## config.mk

```make
export PLATFORM = ihp-sg13g2
export DESIGN_NAME = alu_flat
export DESIGN_NICKNAME = d
export VERILOG_FILES = /design/src/rtl/alu_if.sv /design/src/rtl/alu.sv /design/src/flat_wrapper.sv
export SDC_FILE = /design/constraint.sdc
export NUM_CORES = 1
export LEC_CHECK = 0
export BUFFER_PORTS_ARGS = -buffer_cell sg13g2_buf_2
export CORE_UTILIZATION = 48
export DETAILED_ROUTE_END_ITERATION = 8
export HOLD_SLACK_MARGIN = 0.12
export PLACE_DENSITY = 0.87
export SETUP_SLACK_MARGIN = 0.4
export SLEW_MARGIN = 10
export SYNTH_ARGS = -nofsm -noshare
export SYNTH_HDL_FRONTEND = slang
export SYNTH_SLANG_ARGS = --single-unit
```

## constraint.sdc

```tcl
create_clock -name i_clk -period 1.1 [get_ports i_clk]
set_input_delay 0.22 -clock i_clk [delete_from_list [all_inputs] [get_ports i_clk]]
set_output_delay 0.22 -clock i_clk [all_outputs]
set_load 0.03 [all_outputs]
```

## src/rtl/alu_if.sv

```systemverilog
// ---------------------------------------------------------------------------
// alu_if
// Operand/result bundle for the registered ALU.
//   i_a, i_b    : unsigned operands (driven by the master)
//   i_carry     : borrow-in for the subtractor (driven by the master)
//   o_out_sub   : registered A - B - borrow-in, modulo 2^BITS
//   o_carry     : registered borrow-out of the subtraction
//   o_out_comp  : registered unsigned A > B
//   o_out_shl   : registered A << B
//   o_ERR_shl   : registered shift-amount-out-of-range flag
// The master drives the operands and observes the results; the slave (the
// ALU) consumes the operands and drives the results.
// ---------------------------------------------------------------------------
interface alu_if #(
    parameter int BITS = 8
);
    logic [BITS-1:0] i_a;
    logic [BITS-1:0] i_b;
    logic            i_carry;
    logic [BITS-1:0] o_out_sub;
    logic            o_carry;
    logic            o_out_comp;
    logic [BITS-1:0] o_out_shl;
    logic            o_ERR_shl;

    modport master (
        output i_a,
        output i_b,
        output i_carry,
        input  o_out_sub,
        input  o_carry,
        input  o_out_comp,
        input  o_out_shl,
        input  o_ERR_shl
    );

    modport slave (
        input  i_a,
        input  i_b,
        input  i_carry,
        output o_out_sub,
        output o_carry,
        output o_out_comp,
        output o_out_shl,
        output o_ERR_shl
    );
endinterface

```

## src/rtl/alu.sv

```systemverilog
// ---------------------------------------------------------------------------
// alu
// Registered arithmetic/logic unit. Every cycle it evaluates, in parallel:
//   - a subtract-with-borrow (ripple chain of 1-bit full subtractors),
//   - an unsigned greater-than compare (MSB-first scan),
//   - a logical left shift (log2(BITS)-stage barrel) with out-of-range flag.
// All results are captured on the rising clock edge (latency 1); the
// asynchronous active-low reset forces every output to zero immediately.
// Ports:
//   i_clk   : rising-edge clock
//   i_rst_n : asynchronous active-low reset
//   bus     : alu_if slave modport (operands in, registered results out)
// ---------------------------------------------------------------------------
module alu #(
    parameter int BITS = 8
) (
    input  logic   i_clk,
    input  logic   i_rst_n,
    alu_if.slave   bus
);

    // Number of barrel stages; one stage per low bit of the shift amount.
    localparam int SH_W = (BITS > 1) ? $clog2(BITS) : 1;

    // BITS expressed on SH_W+1 bits, for the range check of the low
    // shift-amount bits when BITS is not a power of two.
    localparam logic [SH_W:0] BITS_LOW = (SH_W + 1)'(BITS);

    // ---------------------------------------------------------------------
    // Subtractor: ripple of 1-bit full subtractors, borrow moving upward.
    // ---------------------------------------------------------------------
    logic [BITS:0]   borrow_s;
    logic [BITS-1:0] diff_s;

    assign borrow_s[0] = bus.i_carry;

    genvar gi;
    generate
        for (gi = 0; gi < BITS; gi++) begin : g_fsub
            logic a_bit_s;
            logic b_bit_s;
            logic bin_s;

            assign a_bit_s = bus.i_a[gi];
            assign b_bit_s = bus.i_b[gi];
            assign bin_s   = borrow_s[gi];

            // Difference bit and borrow-out of a single full subtractor.
            assign diff_s[gi]     = a_bit_s ^ b_bit_s ^ bin_s;
            assign borrow_s[gi+1] = (~a_bit_s & b_bit_s) |
                                    (~(a_bit_s ^ b_bit_s) & bin_s);
        end
    endgenerate

    // ---------------------------------------------------------------------
    // Comparator: the first differing bit from the MSB decides A > B.
    // ---------------------------------------------------------------------
    logic comp_s;

    // Unsigned greater-than by MSB-first scan; equal operands leave it 0.
    always_comb begin
        logic decided_v;
        comp_s    = 1'b0;
        decided_v = 1'b0;
        for (int i = BITS - 1; i >= 0; i--) begin
            if (!decided_v && (bus.i_a[i] != bus.i_b[i])) begin
                comp_s    = bus.i_a[i];
                decided_v = 1'b1;
            end else begin
                comp_s    = comp_s;
                decided_v = decided_v;
            end
        end
    end

    // ---------------------------------------------------------------------
    // Shifter: barrel stages driven by the low SH_W bits of i_b. Stage k
    // shifts by 2**k; since 2**k < BITS every slice below is non-empty.
    // ---------------------------------------------------------------------
    logic [BITS-1:0] stage_s [0:SH_W];

    assign stage_s[0] = bus.i_a;

    genvar gk;
    generate
        for (gk = 0; gk < SH_W; gk++) begin : g_shl
            localparam int SH = 2 ** gk;
            logic [BITS-1:0] shifted_s;

            assign shifted_s      = {stage_s[gk][BITS-1-SH:0], {SH{1'b0}}};
            assign stage_s[gk+1]  = bus.i_b[gk] ? shifted_s : stage_s[gk];
        end
    endgenerate

    // Range check: any set upper bit, or low bits already at/above BITS,
    // means the shift empties the word.
    logic            upper_set_s;
    logic            low_over_s;
    logic            err_s;
    logic [BITS-1:0] shl_s;

    generate
        if (BITS > SH_W) begin : g_upper
            assign upper_set_s = |bus.i_b[BITS-1:SH_W];
        end else begin : g_no_upper
            assign upper_set_s = 1'b0;
        end
    endgenerate

    assign low_over_s = ({1'b0, bus.i_b[SH_W-1:0]} >= BITS_LOW);
    assign err_s      = upper_set_s | low_over_s;

    // Out-of-range shifts produce zero instead of the wrapped barrel result.
    always_comb begin
        if (err_s) begin
            shl_s = {BITS{1'b0}};
        end else begin
            shl_s = stage_s[SH_W];
        end
    end

    // ---------------------------------------------------------------------
    // Output registers
    // ---------------------------------------------------------------------
    logic [BITS-1:0] out_sub_r;
    logic            carry_r;
    logic            out_comp_r;
    logic [BITS-1:0] out_shl_r;
    logic            err_shl_r;

    // Capture all results each edge; reset clears them asynchronously.
    always_ff @(posedge i_clk or negedge i_rst_n) begin
        if (!i_rst_n) begin
            out_sub_r  <= {BITS{1'b0}};
            carry_r    <= 1'b0;
            out_comp_r <= 1'b0;
            out_shl_r  <= {BITS{1'b0}};
            err_shl_r  <= 1'b0;
        end else begin
            out_sub_r  <= diff_s;
            carry_r    <= borrow_s[BITS];
            out_comp_r <= comp_s;
            out_shl_r  <= shl_s;
            err_shl_r  <= err_s;
        end
    end

    assign bus.o_out_sub  = out_sub_r;
    assign bus.o_carry    = carry_r;
    assign bus.o_out_comp = out_comp_r;
    assign bus.o_out_shl  = out_shl_r;
    assign bus.o_ERR_shl  = err_shl_r;

endmodule

```

## src/flat_wrapper.sv

```systemverilog
// flat-port wrapper written by rule: the top's interface ports become plain ports
module alu_flat 
#(
    parameter int BITS = 8
)
  (i_clk, i_rst_n, bus_i_a, bus_i_b, bus_i_carry, bus_o_out_sub, bus_o_carry, bus_o_out_comp, bus_o_out_shl, bus_o_ERR_shl);
  alu_if #(.BITS(BITS)) bus_i ();
  input  logic i_clk;
  input  logic i_rst_n;
  input wire logic [$bits(bus_i.i_a)-1:0] bus_i_a;
  input wire logic [$bits(bus_i.i_b)-1:0] bus_i_b;
  input wire logic [$bits(bus_i.i_carry)-1:0] bus_i_carry;
  output wire logic [$bits(bus_i.o_out_sub)-1:0] bus_o_out_sub;
  output wire logic [$bits(bus_i.o_carry)-1:0] bus_o_carry;
  output wire logic [$bits(bus_i.o_out_comp)-1:0] bus_o_out_comp;
  output wire logic [$bits(bus_i.o_out_shl)-1:0] bus_o_out_shl;
  output wire logic [$bits(bus_i.o_ERR_shl)-1:0] bus_o_ERR_shl;
  assign bus_i.i_a = bus_i_a;
  assign bus_i.i_b = bus_i_b;
  assign bus_i.i_carry = bus_i_carry;
  assign bus_o_out_sub = bus_i.o_out_sub;
  assign bus_o_carry = bus_i.o_carry;
  assign bus_o_out_comp = bus_i.o_out_comp;
  assign bus_o_out_shl = bus_i.o_out_shl;
  assign bus_o_ERR_shl = bus_i.o_ERR_shl;
  alu #(.BITS(BITS)) u_core (.i_clk(i_clk), .i_rst_n(i_rst_n), .bus(bus_i));
endmodule
```

After elaboration in Yosys (flattened, before gate mapping)
Index checks and enable logic that the tools add are counted.
{ "totals": {"ff_bits": 19, "in_bits": 19, "output_inout_bits": 19, "word_cells": 103} }
{ "op_classes": {"eq_ne": 8, "n_mux": 19, "bitwise_logic": 56, "n_reduce_logical": 15} }
{ "op_table": {"columns": ["operator", "n"], "rows": [
  ["$mux 8", 4],
  ["$and 1x1->1", 16],
  ["$not 1->1", 16],
  ["$xor 1x1->1", 16],
  ["$mux 1", 15],
  ["$ne 1x1->1", 8],
  ["$or 1x1->1", 8],
  ["$logic_and 1x1->1", 7],
  ["$logic_not 1->1", 7],
  ["$reduce_or 5->1", 1]
]} }

Longest topological paths before layout
Gate-level depths: netlist of run 1.
{ "logic_depth": {"depth_word": 23, "ltp_mapped": 8, "depth_no_buf": 7} }

Worst setup path after synthesis of run 1
No wires, ideal clock.
{ "synth_timing": {"path_kind": "input to register", "startpoint": "in bus_i_b[1]", "endpoint": "reg u_core.carry_r, in the netlist u_core.bus.o_carry", "setup_ns": 0.116, "arrival_ns": 1.038, "t_required_ns": 0.984, "setup_slack_ns": -0.053, "cell_stages": 8, "path_buffers": 1, "cell_sequence": "buf_8 nor2b_2 or3_1 a21oi_2 nor4_1 nor4_2 a221oi_1 or2_1"} }
{ "synth_via": {"elab_chain_len": 16, "elab_cells_between_ends": 17, "classes_between": "17 x bitwise"} }
{ "synth_rtl": {"columns": ["item", "line_no", "text"], "rows": [
  ["start: declaration", "flat_wrapper.sv:11", "input wire logic [$bits(bus_i.i_b)-1:0] bus_i_b;"],
  ["$xor 1x1->1", "alu.sv:51", "(~(a_bit_s ^ b_bit_s) & bin_s);"],
  ["$not 1->1", "alu.sv:51", null],
  ["$and 1x1->1", "alu.sv:51", null],
  ["$or 1x1->1 *", "alu.sv:50", "assign borrow_s[gi+1] = (~a_bit_s & b_bit_s) |"],
  ["$and 1x1->1 *", "alu.sv:51", null],
  ["$or 1x1->1 *", "alu.sv:50", null],
  ["$and 1x1->1 *", "alu.sv:51", null],
  ["$or 1x1->1 *", "alu.sv:50", null],
  ["$and 1x1->1 *", "alu.sv:51", null],
  ["$or 1x1->1 *", "alu.sv:50", null],
  ["$and 1x1->1 *", "alu.sv:51", null],
  ["$or 1x1->1 *", "alu.sv:50", null],
  ["$and 1x1->1 *", "alu.sv:51", null],
  ["$or 1x1->1 *", "alu.sv:50", null],
  ["$and 1x1->1 *", "alu.sv:51", null],
  ["$or 1x1->1 *", "alu.sv:50", null],
  ["net u_core.borrow_s[8]", "alu.sv:32", "logic [BITS:0] borrow_s;"],
  ["end signal: assignment", "alu.sv:141", "carry_r <= borrow_s[BITS];"],
  ["end: declaration", "alu.sv:126", "logic carry_r;"]
]} }
Mark *: on every way through the listed nets, which the timed path passes. The rest lies on a longest branch.

Final worst setup path of run 1
{ "layout_timing": {"startpoint": "in bus_i_b[1]", "endpoint": "reg u_core.out_sub_r[5], in the netlist u_core.bus.o_out_sub[5]"} }
{ "layout_via": {"elab_chain_len": 11, "elab_cells_between_ends": 12, "classes_between": "12 x bitwise"} }
{ "layout_rtl": {"columns": ["item", "line_no", "text"], "rows": [
  ["$xor 1x1->1", "alu.sv:51", null],
  ["$not 1->1", "alu.sv:51", null],
  ["$and 1x1->1", "alu.sv:51", null],
  ["$or 1x1->1 *", "alu.sv:50", null],
  ["$and 1x1->1 *", "alu.sv:51", null],
  ["$or 1x1->1 *", "alu.sv:50", null],
  ["$and 1x1->1 *", "alu.sv:51", null],
  ["$or 1x1->1 *", "alu.sv:50", null],
  ["$and 1x1->1 *", "alu.sv:51", null],
  ["$or 1x1->1 *", "alu.sv:50", null],
  ["$xor 1x1->1 *", "alu.sv:49", "assign diff_s[gi] = a_bit_s ^ b_bit_s ^ bin_s;"],
  ["net u_core.diff_s[5]", "alu.sv:33", "logic [BITS-1:0] diff_s;"],
  ["end signal: assignment", "alu.sv:134", "out_sub_r <= {BITS{1'b0}};"],
  ["end signal: assignment", "alu.sv:140", "out_sub_r <= diff_s;"],
  ["end: declaration", "alu.sv:125", "logic [BITS-1:0] out_sub_r;"]
]} }
Marked as above.

==> results of run 1 <==
## cell families after synthesis
group                     after synthesis  share of synthesized area
DFF                                    19                      0.419
muxes                                   6                     0.0580
buffers and inverters                  11                     0.0376
AOI/OAI and AO/OA                      25                      0.112
and+or+nand+nor                        74                      0.302
xor gates and xnor gates               11                     0.0718
## layout by cell type, fill, tap and decap left out, types with 5 or more instances in the layout
cell / instances
a21oi_2: 10
inv_1: 7
nor3_1: 5
buf_8: 28
nand2_2: 6
buf_16: 9
xnor2_1: 10
nor4_2: 7
nor2_1: 7
nand2b_1: 11
dfrbpq_2: 8
nand2_1: 8
dfrbpq_1: 11
nor2_2: 8
buf_1: 47
buf_2: 25
nor2b_1: 7
o21ai_1: 10
## worst max-delay path: cells and delay by family
| kind | cells | cell delay (ns) |
|---|---|---|
| AOI/OAI and AO/OA | 2 | 0.36 |
| buffers and inverters | 3 | 0.33 |
| and+or+nand+nor | 3 | 0.32 |
| xor gates and xnor gates | 1 | 0.12 |
## synth_stat cells
master / count
or2_1: 2
buf_8: 1
xor2_1: 1
nor4_1: 5
a21o_1: 1
a21oi_2: 1
xnor2_1: 10
and2_1: 1
inv_1: 7
nand2b_1: 12
a21oi_1: 10
nand3_1: 2
a22oi_1: 1
nand3b_1: 2
nor2b_2: 2
nand2_1: 14
dfrbpq_1: 19
mux2_1: 5
nor3_1: 8
o21ai_1: 10
nor2b_1: 8
buf_1: 3
a221oi_1: 2
nor2_1: 15
mux4_1: 1
or3_1: 1
nor4_2: 2
## metal layers
metal	vias up	wire (um)
Metal1	731	-
Metal2	855	4300
Metal3	216	3310
Metal4	4	1410
Metal5	-	11
## power by group through the flow
stage	clock network [uW]	registers [uW]	logic [uW]
2_1_floorplan	0	1090	172
3_3_place_gp	0	1020	374
3_5_place_dp	0	1020	387
4_1_cts	230	1010	432
5_1_grt	311	1040	706
6_report	284	1030	677
## per-stage QoR
step / cells / setup TNS [ns] / total power, uW
2_1_floorplan: 146 / -0.0738 / 1260
3_3_place_gp: 221 / -0.629 / 1390
3_5_place_dp: 221 / -0.845 / 1410
4_1_cts: 240 / 0 / 1670
5_1_grt: 254 / -0.605 / 2050
6_report: 254 / -0.469 / 1990
## layout make-up
type | instances | area (sq um)
fillers | 79 | 296
inverters | 7 | 39.9
clock inverters | 1 | 5.44
repair buffers | 106 | 1620
clock buffers | 5 | 45.4
flip-flops and latches | 19 | 945
multi-input cells | 116 | 1400
## state kept, by name, summed over array words and instances, names as in the netlist
| signal | flops |
|---|---|
| u_core.bus.o_ERR_shl | 1 |
| u_core.bus.o_carry | 1 |
| u_core.bus.o_out_comp | 1 |
| u_core.bus.o_out_shl | 8 |
| u_core.bus.o_out_sub | 8 |
## final timing paths
kind	endpoint	slack, ns
max in group asynchronous	u_core.bus.o_out_shl[1]	0.57
setup / recovery	u_core.bus.o_out_sub[5]	-0.17
hold / removal	u_core.bus.o_out_sub[0]	0.26
min in group i_clk	u_core.bus.o_out_sub[0]	0.27
## timing repair
| item | in CTS | in global routing |
|---|---|---|
| pin swaps | 25 | 22 |
| hold endpoints to repair | 0 | 0 |
| setup buffers | 13 | 14 |
| resized for setup | 26 | 98 |
| cloned | 0 | 0 |
| setup endpoints to repair | 19 | 38 |
==> results.py, run 1 <==
metrics = {
    "hold_path": {
        "hold_path_class": "in -> async",
    },
    "route": {
        "wl_mm": 9.04,
        "drtPass1Iterations": 5,
        "vias_per_cell": 7.11,
        "drt-initial-drc-count": 201,
        "vias": 1806,
        "drcViolationCount": 0,
        "post_drt_wl_per_cell_um": 35.6,
        "ant_nets": 0,
    },
    "placement": {
        "dpl.hpwl_mm": 3.81,
        "gp_congestion": 0.471,
        "dp_slack_ns": -0.179,
        "placed_area_sq_um": 2850,
        "io_buffers": 37,
    },
    "die": {
        "fp.coreArea_sq_um": 4350,
        "dieArea_sq_um": 10600,
        "die_h_um": 103,
        "pin_count": 38,
        "rows": 17,
        "initial_utilization": 0.511,
        "n_tap_cell": 0,
        "dieWidth_um": 103,
    },
    "timing": {
        "finalSetupViolations": 5,
        "period_share": 1.16,
        "fin_ws_ns": -0.171,
        "worst_pin_slew_ns": 0.241,
        "finalHoldViolations": 0,
        "fin_hold_ws_ns": 0.256,
        "max-slew-margin-rel": 0.904,
        "timing.fmax_mhz": 787,
        "slew_violations": 0,
        "drv_fanout": 0,
        "min_period_ns": 1.27,
        "rsz0062_at_grt": "true",
    },
    "worst_setup_path": {
        "crit_path_start_kind": "input pin",
        "crit_chain": "buf_16 -> nor2b_2 -> nand3b_1 -> a21oi_2 -> buf_1 -> nor2_2 -> o21ai_1 -> buf_1 -> xor2_1",
        "path_common_cell": "buf_1",
        "crit_start": "bus_i_b[1]",
        "criticalPathCategory": "in -> reg",
        "crit_path_top_delay_cell": "o21ai_1",
        "cp_max_fo": 4,
        "worstPathArrival_ns": 1.35,
        "slowest_delay_ns": 0.19,
        "required_ns": 1.18,
        "setup.worst_path.end_class": "flop",
    },
    "clock_network": {
        "ctsHtreeMaxLevel": 2,
        "cts_buffers": 5,
        "clk_pin_slew_ns": 0.08,
        "cts_buffer_depth": 2,
        "cts_num_sinks": 19,
        "cts_tree": "built",
        "root_buffer": "buf_2",
        "hold_buffers": 0,
    },
    "grt": {
        "grt_pass1_wl_mm": 9.50,
        "use_metal4": 0.0225,
        "grt.total_usage": 0.0800,
        "grt_max_degree": 9,
        "busiest_layer": "Metal2",
        "metal3_usage": 0.0937,
        "grt_use_metal2": 0.226,
        "first_global_vias": 1476,
        "overflow": 0,
        "antenna_found_initial": 0,
    },
    "logic_synthesis": {
        "syn_area_per_cell_sq_um": 15.2,
        "syn_inst": 146,
        "synth_area_leaders": "dfrbpq_1 42%, xnor2_1 6.5%, nor2_1 4.9%, nand2b_1 4.9%, nand2_1 4.6%",
        "synthesis.nets": 165,
        "synth.largest_area_cell": "dfrbpq_1",
        "yosysTopAreaCellShare": 0.419,
        "yosys_warnings": 1,
        "synth_area_sq_um": 2220,
        "synth_cell_type_count": 27,
        "synth_seq_cells": 19,
        "seq_area_frac_synth": 0.419,
    },
    "layout": {
        "final_util": 0.932,
        "stdcell_area_sq_um": 4050,
        "drive_above_1_share": 0.445,
        "area_growth_pct": 82.4,
        "nNetsFinal": 274,
        "n_antenna_cell": 0,
    },
    "power": {
        "worst_ir_drop_vdd_v": 0.00383,
        "p_leak_uw": 0.0789,
        "p_per_area_nw_per_um2": 492,
        "seq_power_share": 0.518,
        "pwr-share-comb": 0.339,
        "p_int_uw": 1460,
        "power.clock.fraction": 0.143,
        "switching_share": 0.270,
        "p_switching_uw": 538,
    },
    "flow_run": {
        "drv_cap": 0,
    },
    "outcome": {
        "status": "finished, violations left",
        "failed_checks": "negative setup slack",
    },
}
(Power assumes the default switching activity.)
==> inputs of run 2 (changes only) <==
--- a/config.mk
+++ b/config.mk
@@ -15,3 +15,4 @@
 export SYNTH_ARGS = -nofsm -noshare
 export SYNTH_HDL_FRONTEND = slang
 export SYNTH_SLANG_ARGS = --single-unit
+export TNS_END_PERCENT = 1
==> run 2 against run 1 <==
The flow still finishes with violations (negative setup slack). Sequential share of layout area is 4.9 points higher. Non-clock buffer count down 25. Power shrank 11%. Wire length decreased by 44%. Largest cell class is now multi-input combinational cells. Largest power group unchanged. Combinational power decreased by 25%. Critical endpoint is now u_core.bus.o_out_comp. Critical path type unchanged. Maximum frequency is 14% higher. Critical path depth is 1 lower.
==> results.py, run 2 (synthesized netlist as in run 1, its figures left out) <==
metrics = {
    "outcome": {
        "status": "finished, violations left",
        "failed_checks": "negative setup slack",
    },
    "layout": {
        "final_common_cell": "buf_1",
        "nNetsFinal": 249,
        "final_cell_mix": "34 x buf_1, 26 x buf_2, 23 x buf_8",
        "drive_above_1_share": 0.306,
        "area_growth_pct": 50.0,
        "n_antenna_cell": 0,
    },
    "clock_network": {
        "clk_pin_slew_ns": 0.07,
        "cts_buffer_depth": 2,
        "cts_tree": "built",
        "cts_buffers": 5,
        "root_buffer": "buf_2",
        "ctsHtreeMaxLevel": 2,
        "cts_num_sinks": 19,
    },
    "route": {
        "vias_per_cell": 6.01,
        "vias": 1377,
        "post_drt_wl_per_cell_um": 22.1,
        "drt-initial-drc-count": 179,
        "wl_mm": 5.07,
        "ant_nets": 0,
        "drtPass1Iterations": 4,
        "drcViolationCount": 0,
    },
    "grt": {
        "grt.total_usage": 0.0649,
        "grt_max_degree": 9,
        "first_global_vias": 1271,
        "grt_pass1_wl_mm": 7.80,
        "antenna_found_initial": 0,
        "overflow": 0,
    },
    "placement": {
        "gp_congestion": 0.479,
        "io_buffers": 37,
        "dpl.hpwl_mm": 4.04,
        "dp_slack_ns": -0.213,
    },
    "timing": {
        "finalSetupViolations": 1,
        "timing.fmax_mhz": 896,
        "fin_ws_ns": -0.0157,
        "drv_fanout": 0,
        "rsz0062_at_grt": "true",
        "finalHoldViolations": 0,
        "max-slew-margin-rel": 0.912,
        "worst_pin_slew_ns": 0.220,
        "period_share": 1.01,
        "slew_violations": 0,
        "min_period_ns": 1.12,
    },
    "worst_setup_path": {
        "worstPathArrival_ns": 1.16,
        "crit_chain": "buf_2 -> nand2b_1 -> nor2_2 -> o21ai_1 -> a221oi_1 -> nor3_1 -> or2_1 -> nor4_1",
        "cp_max_fo": 5,
        "crit_start": "bus_i_b[0]",
        "criticalPathCategory": "in -> reg",
        "slowest_delay_ns": 0.21,
        "required_ns": 1.15,
        "crit_path_start_kind": "input pin",
        "setup.worst_path.end_class": "flop",
        "crit_family": "simple AND/OR/NAND/NOR gates",
        "crit_buf_inv": 1,
        "crit_path_top_delay_cell": "a221oi_1",
        "path_depth": 8,
    },
    "hold_path": {
        "min_from": "bus_i_a[0]",
        "hold_path_class": "in -> reg",
        "hold_depth": 3,
    },
    "power": {
        "p_leak_uw": 0.0989,
        "worst_ir_drop_vdd_v": 0.00242,
        "p_total_uw": 1770,
        "p_per_area_nw_per_um2": 532,
    },
    "die": {
        "die_h_um": 103,
        "dieWidth_um": 103,
        "pin_count": 38,
        "rows": 17,
        "fp.coreArea_sq_um": 4350,
        "initial_utilization": 0.511,
        "n_tap_cell": 0,
        "dieArea_sq_um": 10600,
    },
    "flow_run": {
        "drv_cap": 0,
    },
}
## run 2: worst min-delay path, cell delays in order
cell and delay [ns]:
buf_8 0.05, buf_1 0.07, xnor2_1 0.06
## run 2: per-stage QoR
step / hold WS, ns / TNS (ns) / cells / area [sq um] / utilization
6_report: 0.240 / -0.0157 / 229 / 3330 / 0.766
5_1_grt: 0.237 / -0.104 / 229 / 3330 / 0.766
4_1_cts: 0.261 / 0 / 226 / 2940 / 0.677
3_5_place_dp: 0.448 / -1.10 / 219 / 2810 / 0.646
3_3_place_gp: 0.449 / -0.672 / 219 / 2810 / 0.646
2_1_floorplan: 0.304 / -0.0890 / 146 / 2220 / -
## run 2: worst paths after layout
| kind | to | slack [ns] |
|---|---|---|
| max in group asynchronous | u_core.bus.o_out_shl[2] | 0.61 |
| min in group asynchronous | u_core.bus.o_out_shl[1] | 0.27 |
| min | u_core.bus.o_out_sub[0] | 0.24 |
| max | u_core.bus.o_out_comp | -0.02 |
## run 2: power breakdown
| group | switching (uW) | internal, uW |
|---|---|---|
| combinational | 232 | 276 |
| sequential | 23.1 | 1010 |
| clock | 142 | 93.1 |
## run 2: final cells by class
cell class	instances	area [sq um]
Inverter	7	38.1
Fill cell	169	1020
Multi-Input combinational cell	116	1250
Clock buffer	5	45.4
Timing Repair Buffer	81	1050
Clock inverter	1	5.44
Sequential cell	19	942
## run 2: metal layers
layer	wire length (um)	track usage
Metal2	2940	0.200
Metal3	1650	0.0771
Metal4	474	0
Metal5	0	0
## run 2: timing repair
item,4_1_cts,5_1_grt
setup buffers,1,3
gates cloned,0,0
resized for setup,6,59
hold buffers,0,0
pin swaps,9,12
setup endpoints to repair,19,35
==> inputs of run 3 (changes only) <==
--- a/config.mk
+++ b/config.mk
@@ -6,6 +6,7 @@
 export NUM_CORES = 1
 export LEC_CHECK = 0
 export BUFFER_PORTS_ARGS = -buffer_cell sg13g2_buf_2
+export CORE_MARGIN = 20
 export CORE_UTILIZATION = 48
 export DETAILED_ROUTE_END_ITERATION = 8
 export HOLD_SLACK_MARGIN = 0.12
==> run 3 against run 2 <==
The run now ends clean. Cell count is 1.3% lower. Sequential share of layout area is 1.7 points lower. Clock-buffer cell count stayed put. Power is 2.0% higher. Non-clock buffer count is 3 lower. Hold slack better by 0.040 ns. Critical endpoint is now u_core.bus.o_out_sub[7].
==> results.py, run 3 (synthesized netlist as in run 1, its figures left out) <==
metrics = {
    "outcome": {
        "status": "complete, no violations",
    },
    "timing": {
        "max-slew-margin-rel": 0.889,
        "min_period_ns": 1.09,
        "rsz0062_at_grt": "true",
        "drv_fanout": 0,
        "period_share": 0.992,
        "fin_hold_ws_ns": 0.280,
        "timing.fmax_mhz": 917,
        "worst_pin_slew_ns": 0.279,
        "slew_violations": 0,
        "finalSetupViolations": 0,
        "finalHoldViolations": 0,
    },
    "die": {
        "rows": 17,
        "die_h_um": 108,
        "pin_count": 38,
        "dieWidth_um": 108,
        "initial_utilization": 0.511,
        "fp.coreArea_sq_um": 4350,
        "dieArea_sq_um": 11700,
        "n_tap_cell": 0,
    },
    "worst_setup_path": {
        "crit_family": "compound AO/OA/AOI/OAI gates",
        "cp_max_fo": 3,
        "setup.worst_path.end_class": "flop",
        "slowest_delay_ns": 0.14,
        "crit_end": "u_core.bus.o_out_sub[7]",
        "path_depth": 10,
        "worstPathArrival_ns": 1.14,
        "crit_buf_inv": 3,
        "crit_path_start_kind": "input pin",
        "crit_chain": "buf_16 -> buf_8 -> nor2b_2 -> nand3b_1 -> buf_1 -> a21o_1 -> a22oi_1 -> nand2b_1 -> o21ai_1 -> xnor2_1",
        "crit_start": "bus_i_a[1]",
        "criticalPathCategory": "in -> reg",
        "required_ns": 1.15,
        "crit_path_top_delay_cell": "o21ai_1",
    },
    "route": {
        "drt-initial-drc-count": 132,
        "ant_nets": 0,
        "post_drt_wl_per_cell_um": 26.3,
        "drcViolationCount": 0,
        "vias_per_cell": 6.38,
        "drtPass1Iterations": 4,
        "wl_mm": 5.95,
        "vias": 1441,
    },
    "clock_network": {
        "ctsHtreeMaxLevel": 2,
        "root_buffer": "buf_2",
        "cts_tree": "built",
        "cts_buffer_depth": 2,
        "cts_buffers": 5,
        "hold_buffers": 0,
        "cts_num_sinks": 19,
        "clk_pin_slew_ns": 0.05,
    },
    "power": {
        "switching_share": 0.225,
        "pwr-share-comb": 0.309,
        "power.clock.fraction": 0.123,
        "p_per_area_nw_per_um2": 512,
        "p_switching_uw": 407,
        "p_leak_uw": 0.0958,
        "worst_ir_drop_vdd_v": 0.00189,
        "p_total_uw": 1810,
        "p_int_uw": 1400,
        "seq_power_share": 0.567,
    },
    "layout": {
        "drive_above_1_share": 0.350,
        "fillers": 143,
        "final_cell_mix": "28 x buf_1, 25 x buf_8, 23 x buf_2",
        "final_common_cell": "buf_1",
        "stdcell_count": 226,
        "area_growth_pct": 58.9,
        "nNetsFinal": 246,
        "n_antenna_cell": 0,
    },
    "placement": {
        "place_inst": 219,
        "gp_congestion": 0.514,
        "dpl.hpwl_mm": 3.99,
        "io_buffers": 37,
    },
    "grt": {
        "antenna_found_initial": 0,
        "overflow": 0,
        "grt_max_degree": 9,
        "grt_pass1_wl_mm": 7.50,
        "grt.total_usage": 0.0555,
        "first_global_vias": 1245,
    },
    "flow_run": {
        "drv_cap": 0,
    },
    "hold_path": {
        "hold_path_class": "in -> async",
    },
}
[run 3: worst min path at each step]
stage                               to  slack (ns)
6_report       u_core.bus.o_out_sub[4]        0.28
3_3_place_gp      u_core.bus.o_ERR_shl        0.44
5_1_grt        u_core.bus.o_out_sub[4]        0.26
3_5_place_dp      u_core.bus.o_ERR_shl        0.45
2_1_floorplan  u_core.bus.o_out_sub[0]        0.30
4_1_cts           u_core.bus.o_ERR_shl        0.26
[run 3: per-stage QoR]
step | area, sq um | worst slack (ns) | util | setup TNS, ns
final | 3530 | 0.00906 | 0.812 | 0
after CTS | 2980 | 0.0337 | 0.685 | 0
after detailed placement | 2810 | -0.203 | 0.646 | -0.920
after global placement | 2810 | -0.168 | 0.646 | -0.599
after global routing | 3530 | -0.0298 | 0.812 | -0.0428
after floorplan | 2220 | -0.0533 | - | -0.0890
[run 3: timing repair]
action                                  in CTS  in global routing
endpoints found under the setup margin      18                 35
pin swaps                                    7                 31
setup buffers                                1                  0
gates resized for setup                     10                 77
[run 3: area by class of cell]
type / instances / area [sq um] / area share
sequential: 19 / 938 / 0.266
multi-input combinational: 116 / 1290 / 0.366
clock buffer: 5 / 45.4 / 0.0128
timing repair buffer: 78 / 1210 / 0.343
inverter: 7 / 38.1 / 0.0108
clock inverter: 1 / 5.44 / 0.00154
[run 3: power by group through the flow]
stage / registers (uW) / logic, uW / clock network [uW]
CTS: 1010 / 404 / 228
finish: 1030 / 559 / 223
detailed placement: 1020 / 384 / 0
global placement: 1020 / 370 / 0
global route: 1030 / 589 / 256
floorplan: 1090 / 161 / 0
[run 3: layer usage]
layer   GRT usage  part of all wire  wire (um)  vias to the layer above
Metal1          -                 -          -                      676
Metal2      0.168              0.55       3290                      673
Metal3     0.0681              0.36       2160                       92
Metal4          0             0.083        493                        0
Metal5          0                 0          0                        -
